[config.mk]
export PLATFORM = ihp-sg13g2
export DESIGN_NAME = sparse_csr_stream_encoder
export DESIGN_NICKNAME = d
export VERILOG_FILES = /design/src/rtl/sparse_csr_stream_encoder.sv
export SDC_FILE = /design/constraint.sdc
export NUM_CORES = 1
export LEC_CHECK = 0
export BUFFER_PORTS_ARGS = -buffer_cell sg13g2_buf_2
export CORE_MARGIN = 20
export CORE_UTILIZATION = 60
export DETAILED_ROUTE_END_ITERATION = 7
export PLACE_DENSITY = 0.89
export SYNTH_ARGS = -nofsm -noshare
export SYNTH_HDL_FRONTEND = slang
export SYNTH_SLANG_ARGS = --single-unit
[constraint.sdc]
create_clock -name clk -period 3.3 [get_ports clk]
set_clock_uncertainty 0.2 [all_clocks]
set_input_delay 0.825 -clock clk [delete_from_list [all_inputs] [get_ports clk]]
set_output_delay 0.825 -clock clk [all_outputs]
set_load 0.03 [all_outputs]
[src/rtl/sparse_csr_stream_encoder.sv]
// Streaming CSR encoder: thresholds raster pixels into (value, col) element
// entries plus one cumulative row-pointer entry per row, via an output FIFO.
module sparse_csr_stream_encoder #(
   parameter int DATA_W     = 8,
   parameter int IDX_W      = 8,
   parameter int IMG_W      = 36,
   parameter int IMG_H      = 36,
   parameter int CNT_W      = 16,
   parameter int FIFO_DEPTH = 16
) (
   input  logic              clk,
   input  logic              rst,
   input  logic [DATA_W-1:0] thresh,
   input  logic              in_valid,
   output logic              in_ready,
   input  logic [DATA_W-1:0] in_data,
   output logic              out_valid,
   input  logic              out_ready,
   output logic              out_kind,
   output logic [DATA_W-1:0] out_value,
   output logic [IDX_W-1:0]  out_col,
   output logic [CNT_W-1:0]  out_ptr,
   output logic              frame_done,
   output logic [CNT_W-1:0]  nnz_total,
   output logic              busy
);

   localparam int TOTAL = IMG_W * IMG_H;
   localparam int AW    = $clog2(FIFO_DEPTH);
   localparam int EW    = 1 + DATA_W + IDX_W + CNT_W;

   typedef enum logic [1:0] {IDLE, RUN, FLUSH, DONE} state_t;

   state_t state, state_n;

   logic [EW-1:0]     mem [FIFO_DEPTH];
   logic [AW-1:0]     wr_ptr, rd_ptr;
   logic [AW:0]       count;

   logic [CNT_W-1:0]  pix_cnt, nnz, nnz_inc;
   logic [IDX_W-1:0]  col;
   logic [DATA_W-1:0] thr_q, thr_use;

   logic              accept, keep, eol, last, pop;
   logic [1:0]        n_push;
   logic [EW-1:0]     elem, rptr, ent_a, ent_b;

   logic              h_kind;
   logic [DATA_W-1:0] h_value;
   logic [IDX_W-1:0]  h_col;
   logic [CNT_W-1:0]  h_ptr;

   always_ff @(posedge clk or posedge rst) begin
      if (rst) state <= IDLE;
      else     state <= state_n;
   end

   always_comb begin
      state_n = state;
      unique case (state)
         IDLE:    if (accept) state_n = RUN;
         RUN:     if (accept && last) state_n = FLUSH;
         FLUSH:   if (count == '0) state_n = DONE;
         DONE:    state_n = IDLE;
         default: state_n = IDLE;
      endcase
   end

   always_comb begin
      in_ready   = (state == IDLE || state == RUN) &&
                   (count <= (AW+1)'(FIFO_DEPTH - 2));
      busy       = (state != IDLE);
      frame_done = (state == DONE);
   end

   // The first beat of a frame uses the live threshold; later beats the latched copy.
   assign accept  = in_valid && in_ready;
   assign thr_use = (state == IDLE) ? thresh : thr_q;
   assign keep    = accept && (in_data > thr_use);
   assign eol     = accept && (col == IDX_W'(IMG_W - 1));
   assign last    = (pix_cnt == CNT_W'(TOTAL - 1));
   assign nnz_inc = nnz + CNT_W'(keep);

   assign elem   = {1'b0, in_data, col, {CNT_W{1'b0}}};
   assign rptr   = {1'b1, {DATA_W{1'b0}}, {IDX_W{1'b0}}, nnz_inc};
   assign ent_a  = keep ? elem : rptr;
   assign ent_b  = rptr;
   assign n_push = {1'b0, keep} + {1'b0, eol};

   assign out_valid = (count != '0);
   assign pop       = out_valid && out_ready;

   assign {h_kind, h_value, h_col, h_ptr} = mem[rd_ptr];
   assign out_kind  = out_valid & h_kind;
   assign out_value = out_valid ? h_value : '0;
   assign out_col   = out_valid ? h_col   : '0;
   assign out_ptr   = out_valid ? h_ptr   : '0;

   always_ff @(posedge clk or posedge rst) begin
      if (rst) begin
         pix_cnt   <= '0;
         col       <= '0;
         nnz       <= '0;
         thr_q     <= '0;
         nnz_total <= '0;
      end else if (state == DONE) begin
         pix_cnt   <= '0;
         col       <= '0;
         nnz       <= '0;
         nnz_total <= nnz;
      end else if (accept) begin
         pix_cnt <= pix_cnt + 1'b1;
         col     <= eol ? '0 : col + 1'b1;
         nnz     <= nnz_inc;
         if (state == IDLE) thr_q <= thresh;
      end
   end

   always_ff @(posedge clk or posedge rst) begin
      if (rst) begin
         wr_ptr <= '0;
         rd_ptr <= '0;
         count  <= '0;
      end else begin
         wr_ptr <= wr_ptr + AW'(n_push);
         rd_ptr <= rd_ptr + AW'(pop);
         count  <= count + (AW+1)'(n_push) - (AW+1)'(pop);
      end
   end

   // Element always lands ahead of its row pointer when both occur on one beat.
   always_ff @(posedge clk) begin
      if (n_push != 2'd0) mem[wr_ptr] <= ent_a;
      if (n_push == 2'd2) mem[wr_ptr + AW'(1)] <= ent_b;
   end

endmodule
==> results of run 1 <==
==> final cells by class <==
class,instances,area [sq um]
inverters,73,414
multi-input cells,1785,21000
tie cells,528,3830
flip-flops and latches,607,29700
fillers,3517,26900
repair buffers,455,3940
clock buffers,97,4400
clock inverters,1,5.44
==> layout by cell type, fill, tap and decap left out, types with 28 or more instances in the layout <==
| cell | count |
|---|---|
| dfrbpq_1 | 607 |
| buf_2 | 131 |
| a21oi_1 | 51 |
| inv_1 | 71 |
| nor2b_1 | 43 |
| buf_1 | 292 |
| nand3_1 | 35 |
| mux4_1 | 160 |
| a22oi_1 | 195 |
| o21ai_1 | 393 |
| buf_16 | 97 |
| mux2_1 | 38 |
| nand2_1 | 438 |
| xnor2_1 | 28 |
| nor2_1 | 213 |
| tiehi | 528 |
==> final timing paths <==
check	startpoint	endpoint	slack, ps
setup / recovery	rd_ptr[2]	out_value[6]	150
hold / removal	mem[13][27]	mem[13][27]	80
setup reg to reg	state[0]	mem[14][7]	250
hold reg to reg	mem[13][27]	mem[13][27]	80
max in group asynchronous	rst	col[6]	1730
min in group asynchronous	rst	nnz[14]	600
==> cells by family (layout without fill, tap and decap cells) <==
family | Yosys count | in the layout | share of synthesized area
buf+inv | 425 | 626 | 0.0758
other cells | 1 | 528 | 0.000132
flops | 607 | 607 | 0.542
compound gates | 676 | 676 | 0.121
simple gates | 860 | 860 | 0.124
xor+xnor | 51 | 51 | 0.0135
mux | 198 | 198 | 0.124
==> power by group through the flow <==
stage | logic (uW) | clock network (uW) | registers (uW)
floorplan | 5240 | 0 | 12700
global placement | 6380 | 0 | 13000
detailed placement | 6550 | 0 | 13100
CTS | 6730 | 6470 | 13100
global route | 7230 | 6720 | 13200
finish | 6850 | 6520 | 13100
==> what timing repair did <==
| item | in CTS | in global routing |
|---|---|---|
| setup buffers | 0 | 1 |
| resized for setup | 0 | 1 |
| endpoints found under the setup margin | 0 | 3 |
==> per-stage QoR <==
step / setup WS (ps) / hold slack, ps / std cells / util / cell area (sq um)
CTS: 78.8 / 82.7 / 3545 / 0.702 / 63300
detailed placement: 50.0 / 73.5 / 3447 / 0.653 / 58900
global placement: 133 / 69.4 / 3447 / 0.653 / 58900
global route: 5.76 / 88.4 / 3546 / 0.702 / 63300
floorplan: 538 / 60.2 / 3345 / - / 58700
finish: 151 / 81.1 / 3546 / 0.702 / 63300
==> worst reg2reg max path: stages, from the launching register on <==
cell and delay, ps:
dfrbpq_1 260, nor2_2 280, buf_2 200, mux2_1 210, a21o_1 140, a221oi_1 250, nor2_2 140, a21oi_2 180
buf_8 140, nand3_1 90, xor2_1 460, buf_1 260, o21ai_1 130
==> registers in the layout, indices dropped and copies added (netlist names) <==
register / cells
wr_ptr: 4
pix_cnt: 16
thr_q: 8
count: 5
state: 2
col: 8
mem: 528
rd_ptr: 4
nnz: 16
nnz_total: 16
==> metal layers <==
layer,wire [microns],up-vias,part of all wire
Metal5,534,-,0.0041
Metal4,13700,63,0.11
Metal3,55000,1834,0.42
Metal2,61000,12000,0.47
Metal1,-,11400,-
==> impl_metrics.xml, run 1 <==
<?xml version="1.0" encoding="UTF-8"?>
<metrics>
  <group name="run_status">
    <metric name="outcome" unit="">finished with violations</metric>
    <metric name="failing_checks" unit="">max-fanout violations</metric>
  </group>
  <group name="critical_path">
    <metric name="timing.critical_path.from_type" unit="">flip-flop</metric>
    <metric name="critical-path-top-delay-family" unit="">buffers and inverters</metric>
    <metric name="cell_count_of_the_worst_reg_to_reg_path" unit="">12</metric>
    <metric name="critical_path_arrival" unit="ps">2120</metric>
    <metric name="worst-path-stages" unit="">7</metric>
    <metric name="crit_slowest_cell" unit="">dfrbpq_1</metric>
    <metric name="max_stage_delay" unit="ps">360</metric>
    <metric name="timing_worst_setup_path_type" unit="">flip-flop to primary output</metric>
    <metric name="timing.critical_path.required" unit="ps">2270</metric>
    <metric name="worstPathCellList" unit="">buf_2, buf_1, buf_1, mux4_1, mux4_1, nor2b_1, buf_2</metric>
    <metric name="worstSetupEndpointType" unit="">primary output</metric>
    <metric name="cp_max_fo" unit="">8</metric>
    <metric name="critical_path.n_buffers_inverters" unit="">4</metric>
  </group>
  <group name="cells_and_area">
    <metric name="design.final.nets" unit="">3563</metric>
    <metric name="insertedDiodeCount" unit="">0</metric>
    <metric name="area_growth_syn_to_layout" unit="%">15.3</metric>
    <metric name="post_route_cells_drive_above_1_share" unit="">0.0812</metric>
  </group>
  <group name="routing">
    <metric name="dr_total_vias" unit="">25300</metric>
    <metric name="detail_route.first_pass.iterations" unit="">5</metric>
    <metric name="ant_nets" unit="">0</metric>
    <metric name="drc_errors" unit="">0</metric>
    <metric name="detail_route.iter0.violations" unit="">2463</metric>
    <metric name="avgRoutedWirePerCell" unit="microns">36.7</metric>
    <metric name="drt_wl_total" unit="microns">130000</metric>
    <metric name="via_per_inst" unit="">7.13</metric>
  </group>
  <group name="global_routing">
    <metric name="grt_usage" unit="">0.142</metric>
    <metric name="groute.layer.metal2.usage" unit="">0.351</metric>
    <metric name="grt_util_metal3" unit="">0.214</metric>
    <metric name="grt_busiest_layer" unit="">Metal2</metric>
    <metric name="grt_util_metal4" unit="">0.0171</metric>
    <metric name="maximum_number_of_pins_on_one_net_before_global_route_repair" unit="">17</metric>
    <metric name="globalRouteOverflowTotal" unit="">0</metric>
    <metric name="grt_pass1_vias" unit="">24400</metric>
    <metric name="grt_pass1_wl" unit="microns">193000</metric>
    <metric name="grt_antenna_before_repair" unit="">0</metric>
  </group>
  <group name="clocking">
    <metric name="ctsHoldBuffers" unit="">0</metric>
    <metric name="cts_max_level" unit="">4</metric>
    <metric name="worst_skew_pair.late_latency" unit="ps">330</metric>
    <metric name="cts.root.buffer_cell" unit="">buf_16</metric>
    <metric name="cts.path.max_buffers" unit="">3</metric>
    <metric name="clk_transition_reported_paths" unit="ps">20</metric>
    <metric name="tritoncts_clock_tree" unit="">built</metric>
    <metric name="clock_sinks" unit="">607</metric>
    <metric name="cts_buffers" unit="">93</metric>
  </group>
  <group name="die">
    <metric name="floorplan.die.height" unit="microns">342</metric>
    <metric name="floorplan.initialDensity" unit="">0.609</metric>
    <metric name="die_area" unit="sq mm">0.117</metric>
    <metric name="core_area" unit="sq mm">0.0902</metric>
    <metric name="tap_cells" unit="">0</metric>
    <metric name="floorplan.die.width" unit="microns">342</metric>
    <metric name="rows" unit="">79</metric>
    <metric name="pin_count" unit="">73</metric>
  </group>
  <group name="logic_synthesis">
    <metric name="yosysUniqueCellTypes" unit="">39</metric>
    <metric name="yosysWarnings" unit="">1</metric>
    <metric name="synth.most_common_cell" unit="">dfrbpq_1</metric>
    <metric name="post-synth-top-area-fraction" unit="">0.542</metric>
    <metric name="netlist.top_cell.by_area" unit="">dfrbpq_1</metric>
    <metric name="synth.ff_latch_count" unit="">607</metric>
    <metric name="dominantRegCellSynth" unit="">dfrbpq_1</metric>
    <metric name="syn_inst" unit="">2818</metric>
    <metric name="netlist_area" unit="sq mm">0.0549</metric>
    <metric name="synth_common_cells" unit="">dfrbpq_1 (607), nand2_1 (438), o21ai_1 (393)</metric>
    <metric name="synth_seq_area_share" unit="">0.542</metric>
    <metric name="synth.avg_cell_area" unit="sq um">19.5</metric>
    <metric name="synth_top_cells_by_area" unit="">dfrbpq_1 (54%), mux4_1 (11%), o21ai_1 (6.5%), nand2_1 (5.8%), a22oi_1 (3.9%)</metric>
  </group>
  <group name="power">
    <metric name="switching_share" unit="">0.246</metric>
    <metric name="power_leakage" unit="uW">2.18</metric>
    <metric name="cellInternalPower" unit="uW">20000</metric>
    <metric name="seq_power_share" unit="">0.495</metric>
    <metric name="clock_power_share" unit="">0.246</metric>
    <metric name="vdd_drop_max" unit="V">0.00713</metric>
    <metric name="p_comb_frac" unit="">0.259</metric>
    <metric name="power_per_cell_area" unit="mW/mm^2">418</metric>
    <metric name="design_power_total" unit="uW">26500</metric>
    <metric name="total_switching_power" unit="uW">6520</metric>
  </group>
  <group name="sta">
    <metric name="rsz0062_at_grt" unit="">no</metric>
    <metric name="final_min_period_over_clock_period" unit="">0.954</metric>
    <metric name="maxSlewViolCount" unit="">0</metric>
    <metric name="final.min_clock_period" unit="ps">3150</metric>
    <metric name="max_slew.worst_pin.slew" unit="ps">550</metric>
    <metric name="drv_fanout" unit="">1</metric>
    <metric name="maximum_clock_frequency" unit="GHz">0.318</metric>
    <metric name="final.setup.tns" unit="ps">0</metric>
    <metric name="final_hold_viols" unit="">0</metric>
    <metric name="slew_headroom" unit="">0.781</metric>
    <metric name="finalSetupViolations" unit="">0</metric>
  </group>
  <group name="job">
    <metric name="cap_viol_max_count" unit="">0</metric>
  </group>
  <group name="placement">
    <metric name="port-buffer-count" unit="">72</metric>
    <metric name="gpl.final_weighted_congestion" unit="">0.512</metric>
    <metric name="total_half_perimeter_wirelength_after_legalization_and_detailed_placement" unit="microns">90400</metric>
  </group>
  <group name="worst_hold_path">
    <metric name="worst_hold_path.num_cells" unit="">2</metric>
    <metric name="holdCritPathClass" unit="">flip-flop to flip-flop</metric>
  </group>
</metrics>
Note: power is estimated with default switching activity, not from simulation.
==> run 2: changes to the inputs <==
--- a/config.mk
+++ b/config.mk
@@ -9,6 +9,7 @@
 export CORE_MARGIN = 20
 export CORE_UTILIZATION = 60
 export DETAILED_ROUTE_END_ITERATION = 7
+export MAX_ROUTING_LAYER = Metal4
 export PLACE_DENSITY = 0.89
 export SYNTH_ARGS = -nofsm -noshare
 export SYNTH_HDL_FRONTEND = slang
==> impl_metrics.xml, run 2 (same netlist as run 1, synthesis figures left out) <==
<?xml version="1.0" encoding="UTF-8"?>
<metrics>
  <group name="run_status">
    <metric name="outcome" unit="">finished with violations</metric>
    <metric name="failing_checks" unit="">max-fanout violations</metric>
  </group>
  <group name="clocking">
    <metric name="tritoncts_clock_tree" unit="">built</metric>
    <metric name="cts_max_level" unit="">4</metric>
    <metric name="cts_buffers" unit="">93</metric>
    <metric name="clock_sinks" unit="">607</metric>
    <metric name="cts.root.buffer_cell" unit="">buf_16</metric>
    <metric name="clk_transition_reported_paths" unit="ps">20</metric>
    <metric name="cts.path.max_buffers" unit="">3</metric>
    <metric name="worst_skew_pair.late_latency" unit="ps">330</metric>
  </group>
  <group name="cells_and_area">
    <metric name="insertedDiodeCount" unit="">0</metric>
    <metric name="post_layout_nonfiller_instances" unit="">3546</metric>
    <metric name="post-route-cell-area" unit="sq mm">0.0633</metric>
    <metric name="layout.cells.most_common" unit="">dfrbpq_1</metric>
    <metric name="largest_register_ffs" unit="">528</metric>
    <metric name="final_util" unit="">0.702</metric>
    <metric name="design.final.nets" unit="">3563</metric>
    <metric name="post_route_cells_drive_above_1_share" unit="">0.0812</metric>
    <metric name="fill_cells" unit="">3517</metric>
    <metric name="layout_common_cells" unit="">dfrbpq_1 (607), tiehi (528), nand2_1 (438)</metric>
    <metric name="top_reg_by_flops" unit="">mem</metric>
    <metric name="area_growth_syn_to_layout" unit="%">15.3</metric>
  </group>
  <group name="routing">
    <metric name="dr_total_vias" unit="">25200</metric>
    <metric name="avgRoutedWirePerCell" unit="microns">36.7</metric>
    <metric name="drt_wl_total" unit="microns">130000</metric>
    <metric name="detail_route.first_pass.iterations" unit="">5</metric>
    <metric name="via_per_inst" unit="">7.12</metric>
    <metric name="drc_errors" unit="">0</metric>
    <metric name="detail_route.iter0.violations" unit="">2398</metric>
    <metric name="ant_nets" unit="">0</metric>
  </group>
  <group name="die">
    <metric name="floorplan.initialDensity" unit="">0.609</metric>
    <metric name="die_area" unit="sq mm">0.117</metric>
    <metric name="core_area" unit="sq mm">0.0902</metric>
    <metric name="rows" unit="">79</metric>
    <metric name="floorplan.die.width" unit="microns">342</metric>
    <metric name="pin_count" unit="">73</metric>
    <metric name="tap_cells" unit="">0</metric>
    <metric name="floorplan.die.height" unit="microns">342</metric>
  </group>
  <group name="critical_path">
    <metric name="rr_startpoint" unit="">state[0]</metric>
    <metric name="timing.critical_path.required" unit="ps">2270</metric>
    <metric name="startpoint" unit="">rd_ptr[2]</metric>
    <metric name="timing.critical_path.from_type" unit="">flip-flop</metric>
    <metric name="timing_worst_setup_path_type" unit="">flip-flop to primary output</metric>
    <metric name="critical_path_arrival" unit="ps">2150</metric>
    <metric name="r2r_setup_slack" unit="ps">250</metric>
    <metric name="cp_max_fo" unit="">8</metric>
    <metric name="worstSetupEndpointType" unit="">primary output</metric>
  </group>
  <group name="placement">
    <metric name="total_half_perimeter_wirelength_after_legalization_and_detailed_placement" unit="microns">90400</metric>
    <metric name="placed_cells_incl_taps" unit="">3447</metric>
    <metric name="gpl.final_weighted_congestion" unit="">0.634</metric>
    <metric name="port-buffer-count" unit="">72</metric>
    <metric name="dpl-instance-area" unit="sq mm">0.0589</metric>
  </group>
  <group name="sta">
    <metric name="final_min_period_over_clock_period" unit="">0.962</metric>
    <metric name="finalSetupViolations" unit="">0</metric>
    <metric name="rsz0062_at_grt" unit="">no</metric>
    <metric name="final_hold_viols" unit="">0</metric>
    <metric name="maximum_clock_frequency" unit="GHz">0.315</metric>
    <metric name="slew_headroom" unit="">0.787</metric>
    <metric name="final.min_clock_period" unit="ps">3170</metric>
    <metric name="final.setup.tns" unit="ps">0</metric>
    <metric name="max_slew.worst_pin.slew" unit="ps">533</metric>
    <metric name="drv_fanout" unit="">1</metric>
    <metric name="maxSlewViolCount" unit="">0</metric>
  </group>
  <group name="global_routing">
    <metric name="grt_usage" unit="">0.196</metric>
    <metric name="grt_antenna_before_repair" unit="">0</metric>
    <metric name="grt_pass1_vias" unit="">24500</metric>
    <metric name="globalRouteOverflowTotal" unit="">0</metric>
    <metric name="grt_pass1_wl" unit="microns">193000</metric>
    <metric name="maximum_number_of_pins_on_one_net_before_global_route_repair" unit="">17</metric>
  </group>
  <group name="power">
    <metric name="power_per_cell_area" unit="mW/mm^2">418</metric>
    <metric name="vdd_drop_max" unit="V">0.00714</metric>
    <metric name="power_leakage" unit="uW">2.18</metric>
  </group>
  <group name="job">
    <metric name="cap_viol_max_count" unit="">0</metric>
  </group>
  <group name="worst_hold_path">
    <metric name="timing.hold.worst.start" unit="">mem[9][6]</metric>
    <metric name="holdCritPathClass" unit="">flip-flop to flip-flop</metric>
  </group>
</metrics>
## run 2: final cells by class
class / instances / area, sq um / area share
clock buffer: 97 / 4400 / 0.0695
clock inverter: 1 / 5.44 / 0.0000860
inverter: 73 / 414 / 0.00653
multi-input combinational: 1785 / 21000 / 0.331
sequential: 607 / 29700 / 0.470
tie: 528 / 3830 / 0.0605
timing repair buffer: 455 / 3940 / 0.0622
## run 2: path summary, 6_finish.rpt
check / to / cells past startpoint
max: out_value[6] / 7
min: mem[9][6] / 2
max reg2reg: mem[14][13] / 14
min reg2reg: mem[9][6] / 2
max in group asynchronous: col[5] / 4
min in group asynchronous: nnz[14] / 2
## run 2: routing by layer
metal   wire [microns]  track usage  vias to the layer above
Metal1               -            -                    11400
Metal2           60900        0.352                    12000
Metal3           55400        0.214                     1883
Metal4           14000       0.0177                        0
Metal5               0            -                        -
## run 2: power breakdown
part	switching (uW)	internal [uW]
clock	2250	4270
combinational	3460	3390
sequential	815	12300
total	6520	20000
## run 2: metrics by stage
step | power (uW) | setup slack [ps] | hold slack [ps]
after floorplan | 18000 | 538 | 60.2
after global placement | 19400 | 133 | 69.4
after detailed placement | 19700 | 50.0 | 73.5
after CTS | 26300 | 78.8 | 82.7
after global routing | 27200 | 4.18 | 88.4
final | 26500 | 126 | 78.3
## run 2: what timing repair did
item                                    4_1_cts  5_1_grt
setup buffers                                 0        1
endpoints found under the setup margin        0        4
hold buffers                                  0        0
endpoints found under the hold margin         0        0
resized for setup                             0        1
## run 2: critical path: stages (launching register included)
cell	delay [ps]
dfrbpq_1	360
buf_2	230
buf_1	220
buf_1	280
mux4_1	250
mux4_1	250
nor2b_1	90
buf_2	120
==> run 3: changes to the inputs <==
--- a/config.mk
+++ b/config.mk
@@ -5,12 +5,12 @@
 export SDC_FILE = /design/constraint.sdc
 export NUM_CORES = 1
 export LEC_CHECK = 0
-export BUFFER_PORTS_ARGS = -buffer_cell sg13g2_buf_2
 export CORE_MARGIN = 20
 export CORE_UTILIZATION = 60
 export DETAILED_ROUTE_END_ITERATION = 7
+export DONT_BUFFER_PORTS = 1
 export MAX_ROUTING_LAYER = Metal4
-export PLACE_DENSITY = 0.89
+export PLACE_DENSITY = 0.82
 export SYNTH_ARGS = -nofsm -noshare
 export SYNTH_HDL_FRONTEND = slang
 export SYNTH_SLANG_ARGS = --single-unit
==> impl_metrics.xml, run 3 (same netlist as run 1, synthesis figures left out) <==
<?xml version="1.0" encoding="UTF-8"?>
<metrics>
  <group name="die">
    <metric name="tap_cells" unit="">0</metric>
    <metric name="floorplan.die.height" unit="microns">342</metric>
    <metric name="floorplan.initialDensity" unit="">0.609</metric>
    <metric name="rows" unit="">79</metric>
    <metric name="core_area" unit="sq mm">0.0902</metric>
    <metric name="pin_count" unit="">73</metric>
    <metric name="die_area" unit="sq mm">0.117</metric>
    <metric name="floorplan.die.width" unit="microns">342</metric>
  </group>
  <group name="sta">
    <metric name="finalSetupViolations" unit="">0</metric>
    <metric name="final_hold_viols" unit="">0</metric>
    <metric name="final.min_clock_period" unit="ps">3070</metric>
    <metric name="rsz0062_at_grt" unit="">no</metric>
    <metric name="maxSlewViolCount" unit="">0</metric>
    <metric name="final_min_period_over_clock_period" unit="">0.930</metric>
    <metric name="drv_fanout" unit="">1</metric>
    <metric name="hold_slack" unit="ps">80.6</metric>
    <metric name="maximum_clock_frequency" unit="GHz">0.326</metric>
    <metric name="slew_headroom" unit="">0.782</metric>
    <metric name="final.setup.tns" unit="ps">0</metric>
    <metric name="max_slew.worst_pin.slew" unit="ps">547</metric>
  </group>
  <group name="critical_path">
    <metric name="worstSetupEndpointType" unit="">primary output</metric>
    <metric name="crit_slowest_cell" unit="">dfrbpq_1</metric>
    <metric name="timing.critical_path.required" unit="ps">2270</metric>
    <metric name="timing_worst_setup_path_type" unit="">flip-flop to primary output</metric>
    <metric name="timing.critical_path.from_type" unit="">flip-flop</metric>
    <metric name="cell_count_of_the_worst_reg_to_reg_path" unit="">12</metric>
    <metric name="critical_path_arrival" unit="ps">2040</metric>
    <metric name="r2r_setup_slack" unit="ps">230</metric>
    <metric name="max_stage_delay" unit="ps">380</metric>
    <metric name="worstPathCellList" unit="">buf_8, buf_1, buf_2, mux4_1, mux4_1, nor2b_1, buf_1</metric>
    <metric name="crit-reg2reg-capture" unit="">mem[12][7]</metric>
    <metric name="critical_path.n_buffers_inverters" unit="">4</metric>
    <metric name="critical-path-top-delay-family" unit="">buffers and inverters</metric>
    <metric name="rr_startpoint" unit="">state[0]</metric>
    <metric name="cp_max_fo" unit="">8</metric>
  </group>
  <group name="routing">
    <metric name="via_per_inst" unit="">6.79</metric>
    <metric name="detailroute.wirelength.metal4" unit="microns">7580</metric>
    <metric name="avgRoutedWirePerCell" unit="microns">34.2</metric>
    <metric name="top_layer_used" unit="">Metal4</metric>
    <metric name="routed-wl-metal3" unit="microns">53900</metric>
    <metric name="detail_route.wirelength.metal2" unit="microns">58900</metric>
    <metric name="detail_route.iter0.violations" unit="">1755</metric>
    <metric name="detail_route.first_pass.iterations" unit="">5</metric>
    <metric name="drt_wl_total" unit="microns">120000</metric>
    <metric name="dr_total_vias" unit="">23900</metric>
    <metric name="ant_nets" unit="">0</metric>
    <metric name="drc_errors" unit="">0</metric>
  </group>
  <group name="cells_and_area">
    <metric name="largest_register_ffs" unit="">528</metric>
    <metric name="area_growth_syn_to_layout" unit="%">14.9</metric>
    <metric name="post_route_cells_drive_above_1_share" unit="">0.0623</metric>
    <metric name="layout_common_cells" unit="">dfrbpq_1 (607), tiehi (528), nand2_1 (438)</metric>
    <metric name="multiInputGateArea" unit="sq mm">0.0210</metric>
    <metric name="final_util" unit="">0.699</metric>
    <metric name="post-route-cell-area" unit="sq mm">0.0631</metric>
    <metric name="layout.cells.most_common" unit="">dfrbpq_1</metric>
    <metric name="fill_cells" unit="">3717</metric>
    <metric name="post_layout_nonfiller_instances" unit="">3518</metric>
    <metric name="seqCellArea" unit="sq mm">0.0297</metric>
    <metric name="design.final.nets" unit="">3535</metric>
    <metric name="insertedDiodeCount" unit="">0</metric>
    <metric name="top_reg_by_flops" unit="">mem</metric>
  </group>
  <group name="worst_hold_path">
    <metric name="worst_hold_path.num_cells" unit="">2</metric>
    <metric name="timing.hold.worst_endpoint" unit="">mem[11][4]</metric>
    <metric name="timing.hold.worst.start" unit="">mem[11][4]</metric>
    <metric name="holdCritPathClass" unit="">flip-flop to flip-flop</metric>
  </group>
  <group name="placement">
    <metric name="placed_cells_incl_taps" unit="">3418</metric>
    <metric name="dpl-instance-area" unit="sq mm">0.0586</metric>
    <metric name="port-buffer-count" unit="">0</metric>
    <metric name="total_half_perimeter_wirelength_after_legalization_and_detailed_placement" unit="microns">91400</metric>
    <metric name="gpl.final_weighted_congestion" unit="">0.663</metric>
  </group>
  <group name="global_routing">
    <metric name="grt_pass1_vias" unit="">23800</metric>
    <metric name="grt_pass1_wl" unit="microns">182000</metric>
    <metric name="grt_antenna_before_repair" unit="">0</metric>
    <metric name="grt_usage" unit="">0.182</metric>
    <metric name="globalRouteOverflowTotal" unit="">0</metric>
    <metric name="maximum_number_of_pins_on_one_net_before_global_route_repair" unit="">17</metric>
  </group>
  <group name="clocking">
    <metric name="cts_buffers" unit="">93</metric>
    <metric name="cts.path.max_buffers" unit="">3</metric>
    <metric name="tritoncts_clock_tree" unit="">built</metric>
    <metric name="clock_sinks" unit="">607</metric>
    <metric name="number_of_buffers_inserted_by_post_cts_setup_repair" unit="">0</metric>
    <metric name="clk_transition_reported_paths" unit="ps">20</metric>
    <metric name="cts.root.buffer_cell" unit="">buf_16</metric>
    <metric name="cts_max_level" unit="">4</metric>
    <metric name="postCtsResizedCells" unit="">0</metric>
    <metric name="worst_skew_pair.late_latency" unit="ps">370</metric>
  </group>
  <group name="power">
    <metric name="vdd_drop_max" unit="V">0.0134</metric>
    <metric name="power_leakage" unit="uW">2.16</metric>
    <metric name="power_per_cell_area" unit="mW/mm^2">417</metric>
  </group>
  <group name="job">
    <metric name="cap_viol_max_count" unit="">0</metric>
  </group>
  <group name="run_status">
    <metric name="failing_checks" unit="">max-fanout violations</metric>
    <metric name="outcome" unit="">finished with violations</metric>
  </group>
</metrics>
## run 3: area by class of cell
| class | count | share of cell area |
|---|---|---|
| Sequential cell | 607 | 0.472 |
| Timing Repair Buffer | 427 | 0.0584 |
| Clock buffer | 97 | 0.0698 |
| Multi-Input combinational cell | 1785 | 0.333 |
| Inverter | 73 | 0.00656 |
| Clock inverter | 1 | 0.0000863 |
| Tie cell | 528 | 0.0608 |
## run 3: timing repair
item | CTS | global route
endpoints found under the hold margin | 0 | 2
endpoints found under the setup margin | 0 | 1
hold buffers | 0 | 2
## run 3: where the power goes
part / internal, uW / switching [uW]
clock network: 4270 / 2180
logic: 3400 / 3340
registers: 12300 / 785
## run 3: stage by stage
| step | setup slack, ps | power [uW] |
|---|---|---|
| after floorplan | 538 | 18000 |
| after global placement | 225 | 19400 |
| after CTS | 165 | 26100 |
| after global routing | 4.00 | 27000 |
| after detailed placement | 154 | 19700 |
| final | 230 | 26300 |
## run 3: worst min-delay path, cell delays in order, from the launching register on
cell and delay, ps:
dfrbpq_1 170, nand2_1 30, o21ai_1 40
## run 3: how the worst max path moves through the flow
stage          startpoint           to  slack, ps  cells past startpoint
6_report        rd_ptr[2]   out_ptr[7]        230                      7
5_1_grt            col[0]   mem[5][15]          4                     11
4_1_cts         rd_ptr[2]   out_ptr[7]        160                      7
3_5_place_dp    thresh[1]   mem[13][5]        150                     12
3_3_place_gp    thresh[1]  mem[14][27]        230                     11
2_1_floorplan  in_data[1]      nnz[15]        540                     16
## run 3: per-layer routing
layer,global-route usage,vias up
Metal1,-,11300
Metal2,0.322,11400
Metal3,0.212,1178
Metal4,0.00586,0
Metal5,-,-
